## src/rtl/addsub_arb.sv

```systemverilog
// ---------------------------------------------------------------------------
// addsub_arb
//   Two-requester add/subtract unit with a round-robin arbiter.
//   A request sampled in IDLE is captured; the owner sees a one-cycle grant
//   pulse in EXEC. The result is presented with a one-cycle oVld pulse in
//   DONE, and then the unit returns to IDLE.
//
//   Optional feature: define ADDSUB_ARB_OVF_EN to add the oOvf output.
//   oOvf is the two's-complement signed overflow of the operation.
//
// Ports
//   iClk            clock, rising edge
//   iRstn           asynchronous reset, active low
//   iReq0/iReq1     operation request per requester
//   iOp0/iOp1       0 = add, 1 = subtract
//   iA0,iB0,iA1,iB1 unsigned operands, W bits
//   oGnt0/oGnt1     one-cycle pulse: that requester's operands were captured
//   oVld            one-cycle pulse: oS/oC/oId are valid
//   oId             owner of the current result
//   oS              sum or difference, W bits
//   oC              carry-out on add, borrow on subtract
//   oBusy           high whenever the state is not IDLE
//   oOvf            signed overflow (ADDSUB_ARB_OVF_EN only)
//
// State | meaning
// IDLE  | waiting for a request; arbitrate and capture operands
// EXEC  | grant pulse to the owner; result computed into registers
// DONE  | result valid pulse; results held afterwards until next DONE
// ---------------------------------------------------------------------------
module addsub_arb #(
    parameter int W = 4
) (
    input  logic         iClk,
    input  logic         iRstn,
    input  logic         iReq0,
    input  logic         iReq1,
    input  logic         iOp0,
    input  logic         iOp1,
    input  logic [W-1:0] iA0,
    input  logic [W-1:0] iB0,
    input  logic [W-1:0] iA1,
    input  logic [W-1:0] iB1,
    output logic         oGnt0,
    output logic         oGnt1,
    output logic         oVld,
    output logic         oId,
    output logic [W-1:0] oS,
    output logic         oC,
`ifdef ADDSUB_ARB_OVF_EN
    output logic         oOvf,
`endif
    output logic         oBusy
);

    typedef enum logic [1:0] {
        IDLE = 2'd0,
        EXEC = 2'd1,
        DONE = 2'd2
    } state_t;

    state_t         state_q;
    logic           ptr_q;
    logic           own_q;
    logic           op_q;
    logic [W-1:0]   a_q;
    logic [W-1:0]   b_q;
    logic           gnt0_q;
    logic           gnt1_q;
    logic           vld_q;
    logic           id_q;
    logic [W-1:0]   s_q;
    logic           c_q;
    logic           busy_q;

    logic           any_req_d;
    logic           sel_d;
    logic [W-1:0]   b_eff_d;
    logic [W:0]     sum_d;
    logic           c_d;

    // Both requesting: the pointer decides; otherwise whoever is asking.
    assign any_req_d = iReq0 | iReq1;
    assign sel_d     = (iReq0 & iReq1) ? ptr_q : iReq1;

    // Subtract as A + ~B + 1; borrow is the inverted carry.
    assign b_eff_d = op_q ? ~b_q : b_q;
    assign sum_d   = {1'b0, a_q} + {1'b0, b_eff_d} + {{W{1'b0}}, op_q};
    assign c_d     = sum_d[W] ^ op_q;

`ifdef ADDSUB_ARB_OVF_EN
    logic ovf_q;
    logic ovf_d;
    // Operands (after B inversion) share a sign but the result sign differs.
    assign ovf_d = (a_q[W-1] == b_eff_d[W-1]) && (sum_d[W-1] != a_q[W-1]);
    assign oOvf  = ovf_q;
`endif

    always_ff @(posedge iClk or negedge iRstn) begin
        if (!iRstn) begin
            state_q <= IDLE;
            ptr_q   <= 1'b0;
            own_q   <= 1'b0;
            op_q    <= 1'b0;
            a_q     <= '0;
            b_q     <= '0;
            gnt0_q  <= 1'b0;
            gnt1_q  <= 1'b0;
            vld_q   <= 1'b0;
            id_q    <= 1'b0;
            s_q     <= '0;
            c_q     <= 1'b0;
            busy_q  <= 1'b0;
`ifdef ADDSUB_ARB_OVF_EN
            ovf_q   <= 1'b0;
`endif
        end else begin
            gnt0_q <= 1'b0;
            gnt1_q <= 1'b0;
            vld_q  <= 1'b0;
            unique case (state_q)
                IDLE: begin
                    if (any_req_d) begin
                        own_q   <= sel_d;
                        op_q    <= sel_d ? iOp1 : iOp0;
                        a_q     <= sel_d ? iA1  : iA0;
                        b_q     <= sel_d ? iB1  : iB0;
                        ptr_q   <= ~sel_d;
                        gnt0_q  <= ~sel_d;
                        gnt1_q  <= sel_d;
                        busy_q  <= 1'b1;
                        state_q <= EXEC;
                    end
                end
                EXEC: begin
                    s_q     <= sum_d[W-1:0];
                    c_q     <= c_d;
                    id_q    <= own_q;
`ifdef ADDSUB_ARB_OVF_EN
                    ovf_q   <= ovf_d;
`endif
                    vld_q   <= 1'b1;
                    state_q <= DONE;
                end
                DONE: begin
                    busy_q  <= 1'b0;
                    state_q <= IDLE;
                end
                default: begin
                    busy_q  <= 1'b0;
                    state_q <= IDLE;
                end
            endcase
        end
    end

    assign oGnt0 = gnt0_q;
    assign oGnt1 = gnt1_q;
    assign oVld  = vld_q;
    assign oId   = id_q;
    assign oS    = s_q;
    assign oC    = c_q;
    assign oBusy = busy_q;

endmodule
```

## config.mk

```make
export PLATFORM = ihp-sg13g2
export DESIGN_NAME = addsub_arb
export DESIGN_NICKNAME = d
export VERILOG_FILES = /design/src/rtl/addsub_arb.sv
export SDC_FILE = /design/constraint.sdc
export NUM_CORES = 1
export LEC_CHECK = 0
export ABC_AREA = 1
export ABC_CLOCK_PERIOD_IN_PS = 1600
export BUFFER_PORTS_ARGS = -buffer_cell sg13g2_buf_4
export CAP_MARGIN = 20
export CORE_MARGIN = 24
export CORE_UTILIZATION = 50
export CTS_CLUSTER_DIAMETER = 150
export CTS_CLUSTER_SIZE = 5
export DETAILED_ROUTE_END_ITERATION = 10
export HOLD_SLACK_MARGIN = 0.12
export PLACE_DENSITY = 0.76
export SLEW_MARGIN = 10
export SYNTH_ARGS = -nofsm -noshare
export SYNTH_HDL_FRONTEND = slang
export SYNTH_SLANG_ARGS = --single-unit
export TNS_END_PERCENT = 5
```

## constraint.sdc

```tcl
create_clock -name iClk -period 1.6 [get_ports iClk]
set_clock_uncertainty 0.2 [all_clocks]
set_input_delay 0.08 -clock iClk [delete_from_list [all_inputs] [get_ports iClk]]
set_output_delay 0.08 -clock iClk [all_outputs]
set_load 0.02 [all_outputs]
```

## ihp-sg13g2_excerpts/config.mk

```make
# From ihp-sg13g2/config.mk (excerpt)
# A value set with ?= is a default, which the design's own settings replace.
export DONT_USE_CELLS += \
sg13g2_lgcp_1 \
sg13g2_sighold \
sg13g2_slgcp_1 \
sg13g2_dfrbp_2
export IO_PLACER_V ?= Metal2
export IO_PLACER_H ?= Metal3
export MIN_ROUTING_LAYER    ?= Metal2
export MAX_ROUTING_LAYER    ?= Metal5
```

## ihp-sg13g2_excerpts/tech.lef

```lef
# From ihp-sg13g2/lef/sg13g2_tech.lef (excerpt)
LAYER Metal2
  TYPE ROUTING ;
  DIRECTION VERTICAL ;
  PITCH 0.48 ;
  WIDTH 0.20 ;
END Metal2
LAYER Metal3
  TYPE ROUTING ;
  DIRECTION HORIZONTAL ;
  PITCH 0.42 ;
  WIDTH 0.20 ;
END Metal3
LAYER Metal4
  TYPE ROUTING ;
  DIRECTION VERTICAL ;
  PITCH 0.48 ;
  WIDTH 0.20 ;
END Metal4
LAYER Metal5
  TYPE ROUTING ;
  DIRECTION HORIZONTAL ;
  PITCH 0.42 ;
  WIDTH 0.20 ;
END Metal5
# From ihp-sg13g2/lef/sg13g2_stdcell.lef (excerpt)
SITE CoreSite
  CLASS CORE ;
  SIZE 0.48 BY 3.78 ;
END CoreSite
```

## ihp-sg13g2_excerpts/setRC.tcl

```tcl
# From ihp-sg13g2/setRC.tcl (excerpt)
# Resistance in kohm and capacitance in pF, per um of wire. Final timing uses extracted values instead.
set_layer_rc -layer Metal2 -resistance 2.53519E-03 -capacitance 1.69121E-04
set_layer_rc -layer Metal3 -resistance 1.54329E-03 -capacitance 1.82832E-04
set_layer_rc -layer Metal4 -resistance 6.31424E-04 -capacitance 1.66454E-04
set_layer_rc -layer Metal5 -resistance 6.84051E-04 -capacitance 8.57431E-05
set_wire_rc -signal -resistance 2.07259E-03 -capacitance 1.73072E-04
set_wire_rc -clock -resistance 2.48603E-03 -capacitance 1.44812E-04
```

## ihp-sg13g2_excerpts/cells.lib

```liberty
/* Parts of the Liberty data used for synthesis and timing (excerpt, values as in the source). It
   holds, for a selection of cell families, the type with the most instances after synthesis (run
   1). It also covers part of the worst setup path after synthesis (run 1). Some of that path's arcs
   have their delay table, with only the index points near the path's slews and loads. Where several
   tables fit an arc's edges, the slowest sets its delay; tables that set no delay on this path are
   left out. Everything else is left out. */
/* ihp-sg13g2/lib/sg13g2_stdcell_typ_1p20V_25C.lib */
library (sg13g2_stdcell_typ_1p20V_25C) {
  delay_model : table_lookup;
  capacitive_load_unit (1,pf);
  leakage_power_unit : "1pW";
  time_unit : "1ns";
  voltage_unit : "1V";
  input_threshold_pct_fall : 50;
  input_threshold_pct_rise : 50;
  nom_temperature : 25;
  nom_voltage : 1.2;
  output_threshold_pct_fall : 50;
  output_threshold_pct_rise : 50;
  slew_lower_threshold_pct_fall : 20;
  slew_lower_threshold_pct_rise : 20;
  slew_upper_threshold_pct_fall : 80;
  slew_upper_threshold_pct_rise : 80;
  operating_conditions (sg13g2_stdcell_typ_1p20V_25C) {
    process : 1;
    temperature : 25;
    voltage : 1.2;
  }
  lu_table_template (TIMING_DELAY_7x7ds1) {
    variable_1 : input_net_transition;
    variable_2 : total_output_net_capacitance;
  }
  cell (sg13g2_dfrbpq_1) {
    area : 48.9888;
    cell_leakage_power : 510.516;
    pin (Q) {
      direction : "output";
      function : "IQ";
      timing () {
        related_pin : "CLK";
        timing_sense : non_unate;
        timing_type : rising_edge;
        cell_rise (TIMING_DELAY_7x7ds1) {
          index_1 ("0.0186, 0.0966");
          index_2 ("0.0234, 0.039");
          values ( \
            "0.221556, 0.264872", \
            "0.259702, 0.303134" \
          );
        }
      }
    }
    pin (CLK) {
      direction : "input";
      capacitance : 0.00276968;
    }
    pin (D) {
      direction : "input";
      capacitance : 0.00141962;
    }
    pin (RESET_B) {
      direction : "input";
      capacitance : 0.00508666;
    }
    ff (IQ,IQN) {
      clear : "RESET_B'";
      clocked_on : "CLK";
      next_state : "D";
    }
  }
  cell (sg13g2_inv_1) {
    area : 5.4432;
    cell_leakage_power : 63.0032;
    pin (Y) {
      direction : "output";
      function : "!(A)";
    }
    pin (A) {
      direction : "input";
      capacitance : 0.00286745;
    }
  }
  cell (sg13g2_nand2_1) {
    area : 7.2576;
    cell_leakage_power : 81.2456;
    pin (Y) {
      direction : "output";
      function : "!(A*B)";
      timing () {
        related_pin : "A";
        timing_sense : negative_unate;
        timing_type : combinational;
        cell_fall (TIMING_DELAY_7x7ds1) {
          index_1 ("0.0186, 0.0966");
          index_2 ("0.001, 0.0234, 0.039");
          values ( \
            "0.0301493, 0.124142, 0.187883", \
            "0.0529312, 0.165599, 0.230177" \
          );
        }
      }
    }
    pin (A) {
      direction : "input";
      capacitance : 0.00288593;
    }
    pin (B) {
      direction : "input";
      capacitance : 0.00297812;
    }
  }
  cell (sg13g2_nand2_2) {
    area : 10.8864;
    pin (Y) {
      direction : "output";
      function : "!(A*B)";
      timing () {
        related_pin : "A";
        timing_sense : negative_unate;
        timing_type : combinational;
        cell_rise (TIMING_DELAY_7x7ds1) {
          index_1 ("0.0186, 0.0966");
          index_2 ("0.001, 0.0468");
          values ( \
            "0.0204448, 0.0866931", \
            "0.0389719, 0.129352" \
          );
        }
        cell_fall (TIMING_DELAY_7x7ds1) {
          index_1 ("0.0966, 0.174");
          index_2 ("0.001, 0.0468");
          values ( \
            "0.0486642, 0.169885", \
            "0.0604594, 0.205843" \
          );
        }
      }
    }
    pin (A) {
      direction : "input";
      capacitance : 0.00559162;
    }
    pin (B) {
      direction : "input";
      capacitance : 0.00571313;
    }
  }
  cell (sg13g2_nand3_1) {
    area : 9.072;
    pin (Y) {
      direction : "output";
      function : "!(A*B*C)";
      timing () {
        related_pin : "A";
        timing_sense : negative_unate;
        timing_type : combinational;
        cell_rise (TIMING_DELAY_7x7ds1) {
          index_1 ("0.0186, 0.0966");
          index_2 ("0.001, 0.0234");
          values ( \
            "0.0256186, 0.0893872", \
            "0.0492942, 0.132368" \
          );
        }
      }
    }
    pin (A) {
      direction : "input";
      capacitance : 0.00287977;
    }
    pin (B) {
      direction : "input";
      capacitance : 0.00300949;
    }
    pin (C) {
      direction : "input";
      capacitance : 0.00297917;
    }
  }
  cell (sg13g2_nor2_1) {
    area : 7.2576;
    cell_leakage_power : 82.9235;
    pin (Y) {
      direction : "output";
      function : "!(A+B)";
    }
    pin (A) {
      direction : "input";
      capacitance : 0.00304068;
    }
    pin (B) {
      direction : "input";
      capacitance : 0.00291906;
    }
  }
  cell (sg13g2_o21ai_1) {
    area : 9.072;
    cell_leakage_power : 126.64;
    pin (Y) {
      direction : "output";
      function : "!((A1+A2)*B1)";
      timing () {
        related_pin : "A1";
        timing_sense : negative_unate;
        timing_type : combinational;
        cell_rise (TIMING_DELAY_7x7ds1) {
          index_1 ("0.0186, 0.0966");
          index_2 ("0.001, 0.0234");
          values ( \
            "0.0668415, 0.223627", \
            "0.0953483, 0.256032" \
          );
        }
      }
    }
    pin (A1) {
      direction : "input";
      capacitance : 0.00337155;
    }
    pin (A2) {
      direction : "input";
      capacitance : 0.0033406;
    }
    pin (B1) {
      direction : "input";
      capacitance : 0.00320963;
    }
  }
  cell (sg13g2_xnor2_1) {
    area : 14.5152;
    pin (Y) {
      direction : "output";
      function : "!(A^B)";
      timing () {
        related_pin : "A";
        timing_sense : positive_unate;
        timing_type : combinational;
        when : "B";
        cell_rise (TIMING_DELAY_7x7ds1) {
          index_1 ("0.0966, 0.174");
          index_2 ("0.001, 0.0234");
          values ( \
            "0.10391, 0.172873", \
            "0.125105, 0.195179" \
          );
        }
      }
    }
    pin (A) {
      direction : "input";
      capacitance : 0.00562179;
    }
    pin (B) {
      direction : "input";
      capacitance : 0.00508831;
    }
  }
}
```

Cells and area after synthesis (run 1), for the excerpt's cell types
instances and area
  library cell      count  area (µm²)
  nand2_1           28     203.2
  dfrbpq_1          23     1126.7
  nand3_1           9      81.6
  inv_1             9      49.0
  o21ai_1           8      72.6
  nor2_1            6      43.5
  xnor2_1           4      58.1
  nand2_2           3      32.7
  other types (12)  25     279.4
  total             115    1946.8

Slew, load and delay along the worst setup path after synthesis (run 1)
No wires, ideal clock.

launch
  path kind = reg-to-reg
  clock arrival at the launching flip-flop = 0.0000 ns

arcs
  library cell  arc       transitions   input slew (ns)  output load (pF)  arc delay (ns)
  dfrbpq_1      CLK to Q  rise to rise  0.0000           0.0262            0.2203
  xnor2_1       A to Y    rise to rise  0.1145           0.0075            0.1289
  xor2_1        B to X    rise to fall  0.0987           0.0096            0.1103
  o21ai_1       A1 to Y   fall to rise  0.0861           0.0108            0.1615
  nand2_2       A to Y    rise to fall  0.1444           0.0083            0.0778
  nand2_2       A to Y    fall to rise  0.0580           0.0029            0.0331
  nand2_1       A to Y    rise to fall  0.0300           0.0028            0.0414
  nand3_1       A to Y    fall to rise  0.0399           0.0029            0.0380
  nand2_1       A to Y    rise to fall  0.0402           0.0014            0.0384

end of the path
  data arrival time = 0.8497 ns
  required time = 1.2803 ns
  setup slack = 0.4306 ns

==> qor.csv, run 1 <==
stage,metric,value,unit
floorplan,tapCellCount,0,
critical_path,path_delay_family,buffers and inverters,
place,dp_cells,152,
cells_and_area,multiInputGateArea,755,um^2
route,ant_nets,0,
pwr,pwr_density_cell,840,nW/um^2
timing,max_slew_margin,85.1,%
cells_and_area,finalInstanceArea,3020,um^2
pwr,power,2.54,mW
cells_and_area,finalNetCount,213,
timing,drv_fanout,0,
cells_and_area,area_growth,55.0,%
place,placed_area,2440,um^2
clock_tree,cts_buffers,5,
pwr,p_leak,63.4,nW
critical_path,required,1.48,ns
timing,fin_crit_sh,99.6,%
place,dp_hpwl,2970,um
place,io_buffers,31,
clock_tree,root_buffer,buf_2,
synth,yosysMostFrequentCell,nand2_1,
floorplan,die_y,110,um
critical_path,cp_cell_sequence,dlygate4sd3_1 > buf_4 > o21ai_1 > nor2b_2 > nand2_1 > dlygate4sd3_1 > nand3_1,
route,metal2Wirelength,2720,um
critical_path,worst_setup_path_end_kind,flip-flop,
clock_tree,cts_buffer_depth,2,
route,metal3_length,1710,um
critical_path,crit_buf_inv,3,
critical_path,worstPathArrival,1.47,ns
timing,setup_ws,0.00718,ns
floorplan,num_io_pins,32,
cells_and_area,regArea,1130,um^2
synth,synth.distinct_cells,20,
cells_and_area,n_antenna_cell,0,
floorplan,rows,15,
synth,postSynthCellCount,115,
timing,worst_pin_slew,0.373,ns
global_routing,grt_max_degree,9,
timing,finalMaxSlewViolations,0,
global_routing,grt_antenna_before_repair,0,
synth,synth_seq_cells,23,
critical_path,crit_type,input pin to flip-flop,
floorplan,fp.dieArea,12200,um^2
critical_path,cp_max_fo,6,
synth,avgSynthCellArea,16.9,um^2
synth,synth_top_area_cell,dfrbpq_1,
critical_path,crit_path_start,iReq1,
route,wl,4510,um
clock_tree,clkLatencyLatePin,0.20,ns
synth,ys_seq_area_share,57.9,%
worst_hold_path,hold_path_class,flip-flop to flip-flop,
cells_and_area,final_layout_size_suffix_gt1_share,24.7,%
synth,ys.flop_type,dfrbpq_1,
clock_tree,clk_pin_slew,0.07,ns
status,status,"finished, final reports clean",
global_routing,grt_pass1_vias,1064,
cells_and_area,layout.cells.non_filler,190,
timing,setup_tns,0,ns
timing,timing.fmax,628,MHz
clock_tree,cts.sinks,23,
synth,synth_nets,137,
cells_and_area,final_util,85.3,%
synth,ys_warn_count,1,
cells_and_area,fillers,122,
place,routabilityCongestion,0.540,
pwr,vdd_drop_max,11100,uV
route,via_per_inst,5.47,
route,route.metal4.wl,67,um
route,vias,1040,
clock_tree,h-tree-depth,2,
critical_path,cp_common_cell,dlygate4sd3_1,
floorplan,die_w,110,um
synth,synth_top_cells_by_count,"nand2_1 (28), dfrbpq_1 (23), inv_1 (9), nand3_1 (9), o21ai_1 (8)",
timing,setup_viol,0,
route,wire_per_inst,23.7,um
timing,rsz0062_at_grt,no,
route,firstDrtPassIters,4,
synth,yosys.area.top_type_share,57.9,%
global_routing,gr-total-overflow,0,
global_routing,grt_pass1_wl,7350,um
critical_path,max_stage_delay,0.37,ns
synth,yosys-top-cells-area,"dfrbpq_1 (58%), nand2_1 (10%), nand3_1 (4.2%)",
route,drtIter0Drc,80,
timing,hold_ws,0.118,ns
flow_run,maxCapViolations,0,
worst_hold_path,min-delay-start,oS[2],
critical_path,slowest_stage,dlygate4sd3_1,
floorplan,start_util,55.0,%
timing,hold_viol_final,0,
floorplan,core,3540,um^2
critical_path,r2r_start,state_q[1],
route,drc,0,
critical_path,critPathLaunchType,input pin,
clock_tree,cts_tree,done,
timing,period_needed,1.59,ns
synth,syn_area,1950,um^2
place,pre_cts_ws,0.307,ns
global_routing,track_usage,5.47,%
-- where the power goes --
| group | internal [mW] | switching, mW |
|---|---|---|
| sequential | 1.15 | 0.110 |
| combinational | 0.552 | 0.537 |
| clock | 0.0645 | 0.119 |
-- state kept, by name, indices dropped and copies added (netlist names) --
signal,flops
oC,1
op_q,1
oBusy,1
oS,4
a_q,4
ptr_q,1
oGnt0,1
b_q,4
oId,1
state_q,2
oVld,1
own_q,1
oGnt1,1
-- layer usage --
layer   vias to the layer above  track usage, %  part of all wire [%]
Metal5                        -               0                     0
Metal4                        0               0                   1.5
Metal1                      539               -                     -
Metal3                       24            7.57                    38
Metal2                      477            15.3                    60
-- path summary, 6_finish.rpt --
kind,end,slack (ns),cells past startpoint
worst max-delay path,a_q[1],0.007,7
worst min-delay path,oS[2],0.12,1
worst max register to register,a_q[1],0.09,6
worst min register to register,oS[2],0.12,1
max in group asynchronous,oS[0],0.54,4
min in group asynchronous,a_q[2],0.25,2
-- placed cells by master, fill, tap and decap left out --
master and instances:
dlygate4sd2_1 1, a21oi_2 3, nor2_2 3, a22oi_1 1
o21ai_1 8, inv_1 10, xnor2_1 4, nor2_1 6
a21oi_1 3, nand2_1 28, buf_4 31, dfrbpq_1 23
xor2_1 3, buf_2 5, inv_2 1, nand2b_1 1
nand2_2 3, nor2b_1 3, a21o_1 3, nand3_1 9
buf_1 8, dlygate4sd3_1 31, nor2b_2 1, mux2_1 1
-- area by class of cell --
cell class	count	area share [%]
multi-input combinational	80	25.0
inverter	10	1.86
clock inverter	1	0.180
timing repair buffer	71	34.1
sequential	23	37.3
clock buffer	5	1.50
-- logic make-up after synthesis --
kind of cell / Yosys count / synth area share [%]
flops: 23 / 57.9
xor+xnor: 7 / 5.22
compound gates: 18 / 9.60
mux: 1 / 0.932
buf+inv: 12 / 3.63
simple gates: 54 / 22.7
-- worst reg2reg max path, stage by stage, from the launching register on --
cell	delay, ns
dfrbpq_1	0.22
nor2_1	0.11
o21ai_1	0.21
nor2b_2	0.14
nand2_1	0.08
dlygate4sd3_1	0.39
nand3_1	0.04
-- what timing repair did --
action | CTS | global route
endpoints found under the setup margin | 0 | 2
endpoints found under the hold margin | 24 | 0
resized for setup | 0 | 2
hold buffers | 32 | 0
setup buffers | 0 | 0
No activity file was read; power rests on OpenSTA's default activity.
==> run 2: changes to the inputs <==
--- a/config.mk
+++ b/config.mk
@@ -16,6 +16,7 @@
 export DETAILED_ROUTE_END_ITERATION = 10
 export HOLD_SLACK_MARGIN = 0.12
 export PLACE_DENSITY = 0.76
+export REMOVE_ABC_BUFFERS = 1
 export SLEW_MARGIN = 10
 export SYNTH_ARGS = -nofsm -noshare
 export SYNTH_HDL_FRONTEND = slang
==> run 2 against run 1 <==
Combinational power increased by 12%. Largest power group unchanged. Critical path depth unchanged. Global-route usage about the same. Largest cell class unchanged. Wire length increased by 21%. Critical path type is now flip-flop to flip-flop.
==> qor.csv, run 2 (same netlist as run 1, synthesis figures left out) <==
stage,metric,value,unit
timing,hold_viol_final,0,
cells_and_area,final_common_cell,dlygate4sd3_1,
critical_path,crit_type,flip-flop to flip-flop,
timing,hold_ws,0.111,ns
clock_tree,cts.sinks,23,
timing,rsz0062_at_grt,no,
critical_path,r2r_start,state_q[1],
timing,period_needed,1.53,ns
route,drc,0,
route,ant_nets,0,
floorplan,num_io_pins,32,
cells_and_area,final_layout_size_suffix_gt1_share,25.8,%
cells_and_area,fillers,111,
pwr,p_leak,61.9,nW
timing,fin_crit_sh,95.7,%
critical_path,worst_setup_path_end_kind,flip-flop,
critical_path,crit_path_start,state_q[1],
critical_path,reg2reg_slack,0.07,ns
floorplan,die_w,110,um
route,wire_per_inst,28.1,um
critical_path,required,1.48,ns
global_routing,grt_util_metal2,14.9,%
cells_and_area,n_antenna_cell,0,
place,dp_hpwl,3030,um
flow_run,maxCapViolations,0,
cells_and_area,multiInputGateArea,755,um^2
route,vias,1161,
route,wl,5450,um
pwr,power_frac_clock,6.8,%
route,firstDrtPassIters,4,
route,drtIter0Drc,132,
cells_and_area,finalInstanceArea,3080,um^2
floorplan,die_y,110,um
floorplan,rows,15,
critical_path,critPathLaunchType,flip-flop,
floorplan,start_util,55.0,%
place,dp_cells,152,
global_routing,grt_use_metal3,7.77,%
timing,drv_fanout,0,
timing,finalMaxSlewViolations,0,
global_routing,track_usage,5.46,%
pwr,share_comb_of_total_power,45.7,%
clock_tree,cts_buffer_depth,2,
global_routing,grt_pass1_wl,7260,um
cells_and_area,regArea,1130,um^2
timing,setup_tns,0,ns
clock_tree,clk_pin_slew,0.06,ns
pwr,vdd_drop_max,7080,uV
clock_tree,cts_tree,done,
global_routing,grt_antenna_before_repair,0,
clock_tree,h-tree-depth,2,
global_routing,grt_use_metal4,0,%
timing,max_slew_margin,89.7,%
pwr,switching_share,31.4,%
global_routing,gr-total-overflow,0,
critical_path,rr_worst_depth,7,
global_routing,grt_max_degree,9,
global_routing,grt_pass1_vias,1071,
place,io_buffers,31,
clock_tree,clkLatencyLatePin,0.20,ns
timing,timing.fmax,653,MHz
place,placed_area,2440,um^2
cells_and_area,layout_common_cells,"dlygate4sd3_1 (34), buf_4 (32), nand2_1 (28)",
pwr,p_sw,0.840,mW
cells_and_area,finalNetCount,217,
critical_path,worstPathArrival,1.41,ns
timing,worst_pin_slew,0.258,ns
critical_path,cp-endpoint,b_q[0],
route,via_per_inst,5.98,
pwr,cell_internal_pwr,1.84,mW
floorplan,fp.dieArea,12200,um^2
global_routing,grt_busiest_layer,Metal2,
status,status,"finished, final reports clean",
cells_and_area,layout.cells.non_filler,194,
place,routabilityCongestion,0.489,
worst_hold_path,hold_path_class,flip-flop to flip-flop,
timing,setup_viol,0,
critical_path,cp_max_fo,4,
cells_and_area,area_growth,58.1,%
pwr,power,2.68,mW
floorplan,tapCellCount,0,
clock_tree,root_buffer,buf_2,
clock_tree,cts_buffers,5,
pwr,pwr-share-seq,47.5,%
critical_path,r2r_end,b_q[0],
floorplan,core,3540,um^2
pwr,pwr_density_cell,870,nW/um^2
==> run 2: changes by cell type in the layout (fill, tap and decap cells not counted), sizes merged <==
cell and change:
dlygate4sd2 -1, dlygate4sd3 +3, buf +2
==> run 2: critical path: stages (launching register included) <==
cell           delay (ns)
dfrbpq_2             0.22
nor2_1               0.10
o21ai_1              0.16
buf_2                0.14
nor2_2               0.10
nand2_1              0.08
nand3_1              0.06
dlygate4sd3_1        0.37
==> run 2: metal layers <==
layer   share of wire, %  routed length, um  vias up
Metal1                 -                  -      547
Metal2                53               2910      547
Metal3                39               2100       67
Metal4               8.1                442        0
Metal5                 0                  0        -
==> run 2: final cells by class <==
class	count	share of cell area, %
Clock inverter	1	0.177
Inverter	10	1.83
Multi-Input combinational cell	80	24.5
Clock buffer	5	1.47
Timing Repair Buffer	75	35.3
Sequential cell	23	36.7
==> run 2: how the worst min path moves through the flow <==
stage | slack (ns) | startpoint | end | depth (start not counted)
global placement | 0.06 | iA1[0] | a_q[0] | 3
finish | 0.11 | state_q[1] | oVld | 1
global route | 0.14 | ptr_q | ptr_q | 1
floorplan | -0.02 | iRstn | a_q[0] | 0
detailed placement | 0.07 | iB1[3] | b_q[3] | 3
CTS | 0.12 | oS[1] | oS[1] | 2
==> run 2: stage by stage <==
step	util, %	setup WS, ns
after floorplan	-	0.431
after global placement	69.0	0.391
after detailed placement	69.0	0.288
after CTS	85.6	0.0635
after global routing	87.0	0.0186
final	87.0	0.0687
==> run 2: repair_timing <==
action / 4_1_cts / 5_1_grt
setup endpoints to repair: 0 / 2
endpoints found under the hold margin: 23 / 1
hold buffers: 33 / 1
resized for setup: 0 / 5
setup buffers: 0 / 2
==> run 2: power groups by stage <==
stage / logic (mW) / clock network (mW) / registers (mW)
after floorplan: 0.570 / 0 / 1.31
after global placement: 0.897 / 0 / 1.27
after detailed placement: 0.926 / 0 / 1.28
after CTS: 1.12 / 0.180 / 1.26
after global routing: 1.33 / 0.211 / 1.29
final: 1.22 / 0.181 / 1.27
==> run 3: changes to the inputs <==
--- a/config.mk
+++ b/config.mk
@@ -9,11 +9,11 @@
 export ABC_CLOCK_PERIOD_IN_PS = 1600
 export BUFFER_PORTS_ARGS = -buffer_cell sg13g2_buf_4
 export CAP_MARGIN = 20
-export CORE_MARGIN = 24
-export CORE_UTILIZATION = 50
+export CORE_AREA = 24 24 87 90
 export CTS_CLUSTER_DIAMETER = 150
 export CTS_CLUSTER_SIZE = 5
 export DETAILED_ROUTE_END_ITERATION = 10
+export DIE_AREA = 0 0 111 114
 export HOLD_SLACK_MARGIN = 0.12
 export PLACE_DENSITY = 0.76
 export REMOVE_ABC_BUFFERS = 1
==> run 3 against run 2 <==
Clock power is essentially flat. Die area grew 3.8%. Global-route usage shrank 0.18 points. Sequential power is essentially flat. Maximum frequency grew 6.4%. Sequential share of layout area grew 0.56 points. Hold slack gained 0.013 ns. Setup slack gained 0.092 ns. Highest routed layer unchanged. Combinational power shrank 8%. Largest power group unchanged. Core utilization shrank 7.4 points. Via count shrank 8.0%.
==> qor.csv, run 3 (same netlist as run 1, synthesis figures left out) <==
stage,metric,value,unit
status,status,"finished, final reports clean",
critical_path,worst_setup_path_end_kind,flip-flop,
cells_and_area,finalNetCount,215,
cells_and_area,area_growth,55.5,%
clock_tree,cts_buffers,5,
floorplan,core,3800,um^2
critical_path,cp_max_fo,6,
cells_and_area,regArea,1130,um^2
global_routing,grt_pass1_wl,7130,um
global_routing,grt_antenna_before_repair,0,
clock_tree,clkLatencyLatePin,0.20,ns
floorplan,tapCellCount,0,
clock_tree,h-tree-depth,2,
global_routing,grt_pass1_vias,1086,
global_routing,grt_max_degree,9,
clock_tree,root_buffer,buf_2,
pwr,cell_internal_pwr,1.79,mW
floorplan,rows,16,
clock_tree,cts_tree,done,
route,ant_nets,0,
timing,setup_tns,0,ns
clock_tree,cts.sinks,23,
place,placed_area,2430,um^2
critical_path,slowest_stage,dlygate4sd3_1,
pwr,share_comb_of_total_power,43.6,%
critical_path,path_delay_family,buffers and inverters,
cells_and_area,final_layout_size_suffix_gt1_share,25.0,%
place,io_buffers,31,
critical_path,cp_common_cell,dlygate4sd3_1,
floorplan,die_w,111,um
timing,fin_crit_sh,89.9,%
cells_and_area,n_antenna_cell,0,
floorplan,start_util,51.2,%
cells_and_area,layout.cells.non_filler,192,
cells_and_area,multiInputGateArea,755,um^2
floorplan,die_y,114,um
route,wire_per_inst,23.6,um
timing,setup_viol,0,
route,firstDrtPassIters,4,
place,routabilityCongestion,0.500,
route,drtIter0Drc,113,
timing,hold_viol_final,0,
worst_hold_path,worstHoldPathCells,2,
timing,finalMaxSlewViolations,0,
timing,worst_pin_slew,0.230,ns
pwr,p_leak,81.8,nW
clock_tree,clk_pin_slew,0.07,ns
route,wl,4540,um
pwr,pwr_density_cell,847,nW/um^2
critical_path,crit_type,input pin to flip-flop,
timing,max_slew_margin,90.8,%
cells_and_area,finalInstanceArea,3030,um^2
worst_hold_path,hold_path_class,flip-flop to flip-flop,
floorplan,fp.dieArea,12700,um^2
clock_tree,cts_buffer_depth,2,
pwr,power_frac_clock,7.0,%
global_routing,gr-total-overflow,0,
pwr,vdd_drop_max,9030,uV
timing,drv_fanout,0,
critical_path,cp_cell_sequence,dlygate4sd3_1 > buf_4 > inv_1 > a21oi_2 > nor2b_2 > nand2_1 > dlygate4sd3_1 > nand3_1,
route,drc,0,
flow_run,maxCapViolations,0,
timing,rsz0062_at_grt,no,
critical_path,required,1.49,ns
pwr,pwr-share-seq,49.4,%
floorplan,num_io_pins,32,
global_routing,track_usage,5.28,%
cells_and_area,layout_common_cells,"dlygate4sd3_1 (31), buf_4 (31), nand2_1 (28)",
pwr,p_sw,0.777,mW
cells_and_area,fillers,132,
timing,timing.fmax,695,MHz
critical_path,crit_buf_inv,4,
critical_path,rr_worst_depth,7,
critical_path,critPathLaunchType,input pin,
route,via_per_inst,5.56,
place,dp_cells,151,
place,dp_hpwl,3040,um
timing,period_needed,1.44,ns
critical_path,crit_cells,8,
pwr,switching_share,30.3,%
route,vias,1068,
critical_path,max_stage_delay,0.38,ns
critical_path,worstPathArrival,1.33,ns
==> run 3: cell types whose count changed in the layout (fill, tap and decap cells not counted) <==
| cell | change |
|---|---|
| dlygate4sd3_1 | -3 |
| buf_4 | -1 |
| buf_1 | +2 |
| dfrbpq_1 | +1 |
| dfrbpq_2 | -1 |
==> run 3: cell type report <==
type	instances	area share [%]
clock inverters	1	0.180
flip-flops and latches	23	37.2
repair buffers	73	34.3
inverters	10	1.86
clock buffers	5	1.50
multi-input cells	80	24.9
==> run 3: per-layer routing <==
metal	routed length, um	track usage (%)	up-vias
Metal2	2730	15.5	489
Metal4	186	0	0
Metal3	1620	6.79	34
Metal5	0	0	-
Metal1	-	-	545
==> run 3: final timing paths <==
check | from | endpoint | slack [ns]
setup / recovery | iReq1 | b_q[3] | 0.16
hold / removal | oS[3] | oS[3] | 0.12
setup reg to reg | state_q[0] | oS[2] | 0.22
hold reg to reg | oS[3] | oS[3] | 0.12
max in group asynchronous | iRstn | a_q[1] | 0.66
min in group asynchronous | iRstn | oId | 0.25
==> run 3: power groups by stage <==
stage                     logic [mW]  registers [mW]  clock network (mW)
after floorplan                0.570            1.31                   0
after global placement         0.892            1.27                   0
after detailed placement       0.928            1.28                   0
after CTS                       1.08            1.26               0.182
after global routing            1.24            1.29               0.206
final                           1.12            1.27               0.178
==> run 3: worst reg2reg max path, stage delays in order, from the launching register on <==
cell,delay (ns)
dfrbpq_1,0.19
dlygate4sd3_1,0.37
inv_1,0.05
nor2_2,0.07
buf_1,0.15
o21ai_1,0.07
a21oi_1,0.09
a21o_1,0.09
==> run 3: repair_timing <==
action / 4_1_cts / 5_1_grt
gates resized for setup: 0 / 1
setup buffers: 0 / 4
hold endpoints to repair: 32 / 0
setup endpoints to repair: 0 / 2
hold buffers: 31 / 0
==> run 3: metrics by stage <==
step	util [%]	power (mW)	worst slack (ns)	hold slack [ns]
6_report	79.6	2.56	0.161	0.125
5_1_grt	79.6	2.73	0.0757	0.145
3_3_place_gp	64.0	2.16	0.384	0.0662
4_1_cts	78.6	2.53	0.0679	0.127
2_1_floorplan	-	1.88	0.431	-0.0230
3_5_place_dp	64.0	2.21	0.320	0.0680
